## src/rtl/cache_pkg.sv

```systemverilog
// Shared widths, address-field positions and controller state encoding for the
// direct-mapped read cache (3-bit tag, 10-bit index, 2-bit word offset).
package cache_pkg;
    localparam int WORD_W          = 32;
    localparam int WORDS_PER_BLOCK = 4;
    localparam int BLOCK_W         = WORDS_PER_BLOCK * WORD_W;
    localparam int TAG_W           = 3;
    localparam int INDEX_W         = 10;
    localparam int OFFSET_W        = 2;
    localparam int ADDR_W          = TAG_W + INDEX_W + OFFSET_W;

    localparam int OFFSET_LSB = 0;
    localparam int INDEX_LSB  = OFFSET_W;
    localparam int TAG_LSB    = OFFSET_W + INDEX_W;

    typedef enum logic [2:0] {
        IDLE,
        LOOKUP,
        CHECK,
        MEM_WAIT,
        FILL,
        RESPOND
    } state_t;

    function automatic logic [ADDR_W-1:0] block_addr(input logic [ADDR_W-1:0] a);
        return {a[ADDR_W-1:INDEX_LSB], {OFFSET_W{1'b0}}};
    endfunction

    // Word k of a block lives at bits [32k+31:32k].
    function automatic logic [WORD_W-1:0] word_sel(input logic [BLOCK_W-1:0] blk,
                                                   input logic [OFFSET_W-1:0] off);
        return blk[off*WORD_W +: WORD_W];
    endfunction
endpackage

```

## src/rtl/cache_sat_counter.sv

```systemverilog
// Performance counter that sticks at its maximum value instead of wrapping.
module cache_sat_counter #(
    parameter int CNT_W = 16
) (
    input  logic             clk,
    input  logic             rst,
    input  logic             inc,
    output logic [CNT_W-1:0] count
);
    function automatic logic [CNT_W-1:0] sat_inc(input logic [CNT_W-1:0] v);
        return (&v) ? v : v + {{(CNT_W-1){1'b0}}, 1'b1};
    endfunction

    always_ff @(posedge clk or posedge rst) begin
        if (rst)
            count <= '0;
        else if (inc)
            count <= sat_inc(count);
    end
endmodule

```

## src/rtl/cache_read_controller.sv

```systemverilog
// Read sequencer between the CPU port, the direct-mapped cache array and main
// memory: lookup, refill on miss, and saturating access/hit statistics.
module cache_read_controller
    import cache_pkg::*;
#(
    parameter int CNT_W = 16
) (
    input  logic               clk,
    input  logic               rst,
    input  logic               cpu_rd_req,
    input  logic [ADDR_W-1:0]  cpu_addr,
    output logic               cpu_busy,
    output logic               cpu_ready,
    output logic [WORD_W-1:0]  cpu_data,
    output logic [ADDR_W-1:0]  cache_addr,
    output logic               cache_read,
    output logic               cache_en,
    output logic [BLOCK_W-1:0] cache_data_in,
    input  logic [WORD_W-1:0]  cache_data_out,
    input  logic               cache_hit,
    output logic               mem_rd_req,
    output logic [ADDR_W-1:0]  mem_addr,
    input  logic               mem_ack,
    input  logic [BLOCK_W-1:0] mem_data,
    output logic [CNT_W-1:0]   access_count,
    output logic [CNT_W-1:0]   hit_count
);
    state_t state;
    logic   acc_inc;
    logic   hit_inc;

    // cache_addr doubles as the latched request address; offsets are always
    // taken from it so a changing cpu_addr cannot disturb an in-flight read.
    always_ff @(posedge clk or posedge rst) begin
        if (rst) begin
            state         <= IDLE;
            cpu_busy      <= 1'b0;
            cpu_ready     <= 1'b0;
            cpu_data      <= '0;
            cache_addr    <= '0;
            cache_read    <= 1'b1;
            cache_en      <= 1'b0;
            cache_data_in <= '0;
            mem_rd_req    <= 1'b0;
            mem_addr      <= '0;
        end else begin
            case (state)
                IDLE: begin
                    if (cpu_rd_req) begin
                        cache_addr <= cpu_addr;
                        cpu_busy   <= 1'b1;
                        cache_en   <= 1'b1;
                        cache_read <= 1'b1;
                        state      <= LOOKUP;
                    end
                end
                LOOKUP: begin
                    cache_en <= 1'b0;
                    state    <= CHECK;
                end
                CHECK: begin
                    if (cache_hit) begin
                        cpu_data  <= cache_data_out;
                        cpu_ready <= 1'b1;
                        state     <= RESPOND;
                    end else begin
                        mem_rd_req <= 1'b1;
                        mem_addr   <= block_addr(cache_addr);
                        state      <= MEM_WAIT;
                    end
                end
                MEM_WAIT: begin
                    if (mem_ack) begin
                        mem_rd_req    <= 1'b0;
                        cache_data_in <= mem_data;
                        cpu_data      <= word_sel(mem_data, cache_addr[OFFSET_W-1:OFFSET_LSB]);
                        cache_en      <= 1'b1;
                        cache_read    <= 1'b0;
                        state         <= FILL;
                    end
                end
                FILL: begin
                    cache_en   <= 1'b0;
                    cache_read <= 1'b1;
                    cpu_ready  <= 1'b1;
                    state      <= RESPOND;
                end
                RESPOND: begin
                    cpu_ready <= 1'b0;
                    cpu_busy  <= 1'b0;
                    state     <= IDLE;
                end
                default: state <= IDLE;
            endcase
        end
    end

    // Every CHECK cycle is one lookup; a hit seen there is one hit.
    assign acc_inc = (state == CHECK);
    assign hit_inc = (state == CHECK) && cache_hit;

    cache_sat_counter #(.CNT_W(CNT_W)) u_access_cnt (
        .clk   (clk),
        .rst   (rst),
        .inc   (acc_inc),
        .count (access_count)
    );

    cache_sat_counter #(.CNT_W(CNT_W)) u_hit_cnt (
        .clk   (clk),
        .rst   (rst),
        .inc   (hit_inc),
        .count (hit_count)
    );
endmodule
```

## config.mk

```make
export PLATFORM = asap7
export DESIGN_NAME = cache_read_controller
export DESIGN_NICKNAME = d
export VERILOG_FILES = /design/src/rtl/cache_pkg.sv /design/src/rtl/cache_sat_counter.sv /design/src/rtl/cache_read_controller.sv
export SDC_FILE = /design/constraint.sdc
export NUM_CORES = 1
export LEC_CHECK = 0
export CAP_MARGIN = 20
export CORE_MARGIN = 1.2
export CORE_UTILIZATION = 59
export CORNER = BC
export CTS_BUF_LIST = BUFx8_ASAP7_75t_R
export DETAILED_ROUTE_END_ITERATION = 12
export DONT_BUFFER_PORTS = 1
export GPL_ROUTABILITY_DRIVEN = 0
export PLACE_DENSITY = 0.8
export SKIP_CTS_REPAIR_TIMING = 1
export SYNTH_ARGS = -nofsm -noshare
export SYNTH_HDL_FRONTEND = slang
export SYNTH_SLANG_ARGS = --single-unit
```

## constraint.sdc

```tcl
# times in ps, capacitances in fF
create_clock -name clk -period 618 [get_ports clk]
set_clock_uncertainty 5 [all_clocks]
set_input_delay 61.8 -clock clk [delete_from_list [all_inputs] [get_ports clk]]
set_output_delay 61.8 -clock clk [all_outputs]
set_load 0.5 [all_outputs]
```

# == Word-level counts from Yosys, hierarchy flattened ==
# Cells that the tools add are included.
# op_classes
add_sub_neg,2
eq_ne,9
n_shift,1
mux,17
n_bitwise,3
n_reduce_logical,22
# ops
operator,n
variable part select 128 x 8 -> 32 bit,1
2-to-1 mux 32 bit,2
one-hot mux 32 bit (2 select lines),1
"adder 16 x 1 -> 16 bit, second input constant",2
AND reduction 16 bit,2
AND reduction 2 bit,8
one-hot mux 3 bit (5 select lines),1
AND reduction 3 bit,4
2-to-1 mux 3 bit,3
one-hot mux 1 bit (3 select lines),3
nonzero test 3 bit,3
"!= test 2 bit, second input constant",4
"== test 3 x 2 -> 1 bit, second input constant",2
"== test 3 bit, second input constant",2
2-to-1 mux 1 bit,5
one-hot mux 1 bit (2 select lines),2
nonzero test 2 bit,2
"== test 3 x 1 -> 1 bit, second input constant",1
logical NOT 3 bit,1
NOT 1 bit,3
OR reduction 2 bit,1
logical AND 1 bit,1
# totals
register_bits,228
in_bits,180
output_inout_bits,227
elab_cells,66

# == Logic depth before layout (Yosys ltp) ==
# Gate-level depths: netlist (run 1).
# logic_depth
word_depth,4
mapped_depth,7
ltp_nobuf,4

# == Hierarchy ==
# Synthesis (run 1) repeated with hierarchy kept, for this count alone.
# hier_totals
hier_cells,1312
area_unflattened_um2,178.532
# modules_own_cells
module,n_inst,cells_each,area_each_um2,seq_area_each_um2
cache_read_controller,1,1140,152.842,74.300
cache_sat_counter,2,86,12.845,6.065

# == Worst setup path after synthesis (run 1) ==
# Ideal clock, no wire load.
# synth_path
path_type,input to register
startpoint,input port mem_ack
endpoint,register cache_data_in[100]
setup_ps,14.7
t_arrival_ps,185.0
required_ps,598.3
setup_slack_ps,413.3
cell_stages,7
n_path_buf,3
cell_sequence,INVx1 OR4x1 BUFx3 BUFx3 BUFx3 NAND2x1 OA21x2
# synth_between
elab_chain_cells,1
# synth_rtl
element,line_no,rtl
from (decl),cache_read_controller.sv:23,"input logic mem_ack,"
AND reduction 2 bit (no line),n/a,
to (signal assigned),cache_read_controller.sv:75,cache_data_in <= mem_data;
to (decl),cache_read_controller.sv:18,"output logic [BLOCK_W-1:0] cache_data_in,"
# No other way between the ends.
# A chain may end at the register's enable or synchronous reset.

# == Worst setup path in the final report (run 1) ==
# layout_path
startpoint,register state[2]
endpoint,register cache_data_in[104]
# layout_between
elab_chain_cells,2
# layout_rtl
element,line_no,rtl
from (decl),cache_read_controller.sv:28,state_t state;
from (signal assigned),cache_read_controller.sv:36,state <= IDLE;
from (signal assigned),cache_read_controller.sv:54,state <= LOOKUP;
from (signal assigned),cache_read_controller.sv:59,state <= CHECK;
== test 3 x 2 -> 1 bit,cache_read_controller.sv:47,case (state)
AND reduction 2 bit (no line),n/a,
# No other way between the ends.

==> results_dict.tcl, run 1 <==
set metrics [dict create \
    status "finished, violations left" \
    violations "slew limit" \
    firstDrtPassIters 4 \
    drc 0 \
    vias 13200 \
    final_common_cell "INVx1" \
    worst_slack_ps 165 \
    rsz0062_at_grt "no" \
    start_util_pct 59.9 \
    fin_util_pct 69.5 \
    yosys_warnings 1 \
    vias_per_cell 7.45 \
    relSlewSlack_pct -20.1 \
    grt_pass1_vias 10500 \
    numCtsBuffers 26 \
    p_leak_nw 97.9 \
    switching_share_pct 35.5 \
    min_to "cache_addr[8]" \
    ios 407 \
    critPathBufInv 2 \
    startpoint_type "flop" \
    cp-end-kind "flop" \
    power_mw 2.69 \
    yosysUniqueCellTypes 29 \
    dp_cells 1556 \
    synth_cells 1276 \
    wl_um 4470 \
    fin_crit_ps 453 \
    syn_avg_cell_area_um2 0.137 \
    postPlaceCellArea_um2 183 \
    grt-ovfl-total 0 \
    critical_path_depth 5 \
    whs_ps 6.89 \
    pwr-share-comb_pct 40.8 \
    seqPwrFrac_pct 42.9 \
    clk_latency_ps 62 \
    grt_max_degree 133 \
    slew_violations 71 \
    crit_chain "INVx1 -> OR4x2 -> BUFx6f -> NAND2x1 -> OA21x2" \
    worst_path_max_delay_cell "OR4x2" \
    nFillCells 1349 \
    reg2regPathDepth 5 \
    finalCritPeriodShare_pct 73.4 \
    dp_slack_ps 252 \
    drt_iter0_drc 305 \
    tightest_slew_ps 384 \
    rrSetupSlack_ps 165 \
    dieArea_um2 385 \
    ys_seq_elements 228 \
    drive_gt1_share_pct 29.9 \
    core_um2 292 \
    max-cap-violations 0 \
    clk_pin_slew_ps 13 \
    antenna_cells 0 \
    finalInstanceArea_um2 203 \
    cts_tree "done" \
    cts-root-buf "BUFx8" \
    crit_required_ps 659 \
    critPathMaxFanout 114 \
    ys_seq_area_share_pct 49.4 \
    grt_pass1_wl_um 6010 \
    r2r_start "state[2]" \
    fin_nets 1815 \
    die_h_um 19.6 \
    cp.arrival_ps 494 \
    max_stage_delay_ps 85 \
    path_class "flop to flop" \
    clock_sinks 228 \
    grt_use_total_pct 12.1 \
    critPathTopFamily "simple AND/OR/NAND/NOR gates" \
    p_switching_uw 955 \
    dp_hpwl_um 2980 \
    worstHoldStart "cpu_addr[8]" \
    min_path_type "input pin to flop" \
    fin_cells 1776 \
    io_buffer_count 0 \
    std_cell_rows 63 \
    syn-cell-area_um2 175 \
    p_int_mw 1.74 \
    syn_to_final_growth_pct 15.9 \
    htree_num_levels 1 \
    powerDensity_mw_per_mm2 13300 \
    wl_per_cell_um 2.52 \
    fmax_mhz 2210 \
    tns_ps 0 \
    setup_viol 0 \
    whs_path_depth 2 \
    cts_max_path_buffers 3 \
    hold_viol 0 \
    final_cell_mix "308 x INVx1, 228 x DFFASRHQNx1, 228 x TIEHIx1" \
    r2r-end "cache_data_in[104]" \
    clkPwrFrac_pct 16.3 \
    die_w_um 19.6 \
    ant_nets 0 \
    peakVddDrop_v 0.00477 \
]
-- registers in the layout (all words and copies together) (netlist names) --
name and flops:
cache_data_in 128, cpu_data 32, u_access_cnt.count 16, u_hit_cnt.count 16
cache_addr 15, mem_addr 13, state 3, cache_en 1
cache_read 1, cpu_busy 1, cpu_ready 1, mem_rd_req 1
-- worst max path at each step --
stage	from	to	slack (ps)
floorplan	rst	cache_read	253
global placement	state[2]	cache_data_in[83]	255
detailed placement	state[2]	cache_data_in[48]	252
CTS	state[2]	cache_data_in[48]	247
global route	state[2]	cache_data_in[68]	191
finish	state[2]	cache_data_in[104]	165
-- cell type report --
class	instances	area, um^2	area share [%]
clock inverter	10	0.496	0.244
multi-input combinational	663	69.2	34.1
tap	126	3.67	1.81
inverter	301	13.2	6.51
clock buffer	33	5.77	2.85
sequential	228	86.4	42.6
timing repair buffer	185	14.1	6.94
tie	230	10.1	4.96
-- cell families (layout without fill, tap and decap cells) --
kind of cell           count (synthesis)  in the layout  share of synthesized area, %
buffers and inverters                383            529                          11.1
AND/OR/NAND/NOR                      329            329                          17.0
AO/OA/AOI/OAI                        310            310                          20.2
flip-flops                           228            228                          49.4
XOR/XNOR                              24             24                          2.24
other                                  2            230                        0.0500
-- layer usage --
| metal | routed length (um) | GRT usage [%] | vias to the layer above |
|---|---|---|---|
| M6 | 0 | 0 | 0 |
| M5 | 284 | 5.19 | 2 |
| M4 | 877 | 7.81 | 283 |
| M2 | 1300 | 26.6 | 6983 |
| M1 | - | - | 4511 |
| M3 | 2010 | 21.2 | 1448 |
| M7 | 0 | 0 | - |
-- worst reg2reg max path: stages, from the launching register on --
cell         delay (ps)
DFFASRHQNx1          75
INVx1                27
OR4x2                85
BUFx6f               61
NAND2x1             163
OA21x2               21
-- synthesized netlist by cell type, drive strengths merged --
cell	n	area, um^2
NOR3	4	0.642
BUF	82	6.28
AO22	1	0.131
OR5	8	0.933
OA211	65	7.58
NAND2	211	18.5
OR3	44	3.85
AO21	10	0.875
NOR2	7	0.612
AOI22	65	9.48
AND4	2	0.204
AND5	2	0.233
AND3	9	0.787
TIELO	1	0.0437
OA21	163	16.6
AND2	4	0.350
TIEHI	1	0.0437
DFFASRHQN	228	86.4
AOI21	3	0.350
OR2	16	1.40
OR4	22	2.27
OAI21	3	0.350
XNOR2	24	3.92
INV	301	13.2
-- power groups by stage --
stage | registers [mW] | clock network [mW] | logic, mW
2_1_floorplan | 1.11 | 0 | 0.986
3_5_place_dp | 1.16 | 0 | 1.05
4_1_cts | 1.15 | 0.441 | 1.05
3_3_place_gp | 1.16 | 0 | 1.04
5_1_grt | 1.17 | 0.459 | 1.15
6_report | 1.15 | 0.440 | 1.10
No activity file was read; power rests on OpenSTA's default activity.
==> run 2, diff against run 1 <==
- ABC_AREA: unset -> 1
- CORE_UTILIZATION: 59 -> 65
- PLACE_DENSITY: 0.8 -> 0.84
- clock period: 618 -> 450 ps (I/O delays scaled with it)
==> results_dict.tcl, run 2 <==
set metrics [dict create \
    tns_ps 0 \
    cp.arrival_ps 413 \
    synth-main-ff-cell "DFFASRHQNx1" \
    drt_iter0_drc 441 \
    clk_latency_ps 63 \
    nFillCells 1071 \
    syn_avg_cell_area_um2 0.134 \
    drive_gt1_share_pct 31.7 \
    status "finished, violations left" \
    multi_input_area_um2 79.8 \
    firstDrtPassIters 4 \
    slew_violations 27 \
    violations "hold timing, slew limit" \
    start_util_pct 66.7 \
    rsz0062_at_grt "no" \
    grt_use_total_pct 14.1 \
    critPathBufInv 5 \
    clk_pin_slew_ps 12 \
    setup_viol 0 \
    relSlewSlack_pct -4.46 \
    dp_cells 1644 \
    vias_per_cell 7.46 \
    dp_hpwl_um 3280 \
    rrSetupSlack_ps 81 \
    synth_cells 1373 \
    tightest_slew_ps 334 \
    syn_to_final_growth_pct 21.2 \
    reg_top3 "cache_data_in (128), cpu_data (32)" \
    hold_viol 25 \
    grt_pass1_wl_um 6630 \
    yosysUniqueCellTypes 27 \
    die_w_um 19.2 \
    ant_nets 0 \
    critPathMaxFanout 124 \
    cts_tree "done" \
    cts-root-buf "BUFx8" \
    cp-end-kind "flop" \
    min_to "cache_data_in[64]" \
    worstHoldStart "mem_data[64]" \
    whs_ps -13.2 \
    grt-ovfl-total 0 \
    crit_required_ps 494 \
    yosysTopAreaCell "DFFASRHQNx1" \
    powerDensity_mw_per_mm2 17700 \
    largest_register_ffs 128 \
    numCtsBuffers 26 \
    critPathTopFamily "buffers and inverters" \
    ios 407 \
    path_class "flop to flop" \
    peakVddDrop_v 0.00647 \
    reg2regPathDepth 9 \
    fmax_mhz 2710 \
    ys_seq_elements 228 \
    r2r_start "state[2]" \
    whs_path_depth 2 \
    max-cap-violations 0 \
    fin_cells 2029 \
    grt_pass1_vias 11500 \
    synth_area_leaders "DFFASRHQNx1 47%, AO21x1 7.7%, AND3x1 6.3%, INVx1 5.6%, NOR2x1 5.6%" \
    startpoint_type "flop" \
    core_um2 277 \
    clock_sinks 228 \
    dieArea_um2 370 \
    antenna_cells 0 \
    r2r-end "cache_data_in[16]" \
    max_stage_delay_ps 54 \
    async_reset_ff_share_pct 100 \
    drc 0 \
    cts_max_path_buffers 3 \
    final_cell_mix "339 x BUFx2, 240 x INVx1, 228 x DFFASRHQNx1, 228 x TIEHIx1, 162 x AO21x1" \
    synth_top_cell_area_share_pct 46.9 \
    largest-register "cache_data_in" \
    ys_seq_area_share_pct 46.9 \
    synth_most_common_cell "INVx1" \
    ys_top_cells_by_count "236 x INVx1, 228 x DFFASRHQNx1, 162 x AO21x1" \
    final_common_cell "BUFx2" \
    worst_path_max_delay_cell "DFFASRHQNx1" \
    worst_slack_ps 80.6 \
    crit_chain "INVx2 -> NOR2x1 -> NAND2x2 -> INVx3 -> BUFx3 -> BUFx6f -> AND3x1 -> BUFx2 -> AO21x1" \
    syn-cell-area_um2 184 \
    io_buffer_count 0 \
    fin_crit_ps 369 \
    std_cell_rows 61 \
    dp_slack_ps 157 \
    vias 15100 \
    htree_num_levels 1 \
    die_h_um 19.2 \
    min_path_type "input pin to flop" \
    p_leak_nw 108 \
    wl_per_cell_um 2.57 \
    finalCritPeriodShare_pct 82.1 \
    grt_max_degree 131 \
    wl_um 5210 \
    yosys_warnings 1 \
    ff_latch_area_um2 86.4 \
    fin_nets 2069 \
]
[run 2: changes by cell type after synthesis, moves of 62 or more]
cell     change
NAND2x1    -151
OA21x2      -62
OA211x2     -65
AND2x2      +73
AO21x1     +152
AND3x1     +124
INVx1       -65
NOR2x1     +111
[run 2: cell families after synthesis]
kind of cell	after synthesis	share of synthesized area, %
and+or+nand+nor	403	19.7
AOI/OAI and AO/OA	389	21.9
buffers and inverters	332	9.80
DFF	228	46.9
xor gates and xnor gates	19	1.65
other	2	0.0474
[run 2: layout make-up]
type / count / area share (%)
Timing Repair Buffer: 350 / 11.6
Clock buffer: 36 / 2.82
Inverter: 242 / 4.84
Tap cell: 122 / 1.59
Tie cell: 230 / 4.50
Clock inverter: 10 / 0.255
Sequential cell: 228 / 38.7
Multi-Input combinational cell: 811 / 35.7
[run 2: power by group]
group | leakage, nW | switching (mW) | internal [mW]
Sequential | 25.9 | 0.160 | 1.20
Combinational | 76.1 | 1.05 | 0.893
Clock | 5.79 | 0.282 | 0.366
Total | 108 | 1.49 | 2.46
[run 2: stage by stage]
step | instance area, um^2 | power (mW) | utilization, %
3_3_place_gp | 192 | 3.00 | 69.4
4_1_cts | 199 | 3.66 | 71.8
3_5_place_dp | 192 | 3.03 | 69.4
5_1_grt | 223 | 4.05 | 80.8
2_1_floorplan | 194 | 2.86 | -
6_report | 223 | 3.95 | 80.8
[run 2: worst max-delay path by stage]
stage | from | endpoint | slack [ps] | cells after the start
floorplan | rst | cache_read | 102 | 1
global placement | state[2] | cache_data_in[8] | 159 | 8
detailed placement | state[2] | cache_data_in[112] | 157 | 8
CTS | state[2] | cache_data_in[104] | 154 | 8
global route | state[2] | cache_data_in[12] | 99 | 9
finish | state[2] | cache_data_in[16] | 81 | 9
[run 2: per-layer routing]
metal | part of all wire (%) | up-vias | GRT usage, % | routed length [um]
M7 | 0 | - | 0 | 0
M6 | 0 | 0 | 0 | 0
M5 | 6.2 | 0 | 5.54 | 321
M4 | 22 | 302 | 9.23 | 1140
M3 | 47 | 1932 | 26.0 | 2460
M2 | 25 | 7737 | 29.9 | 1290
M1 | - | 5172 | - | -
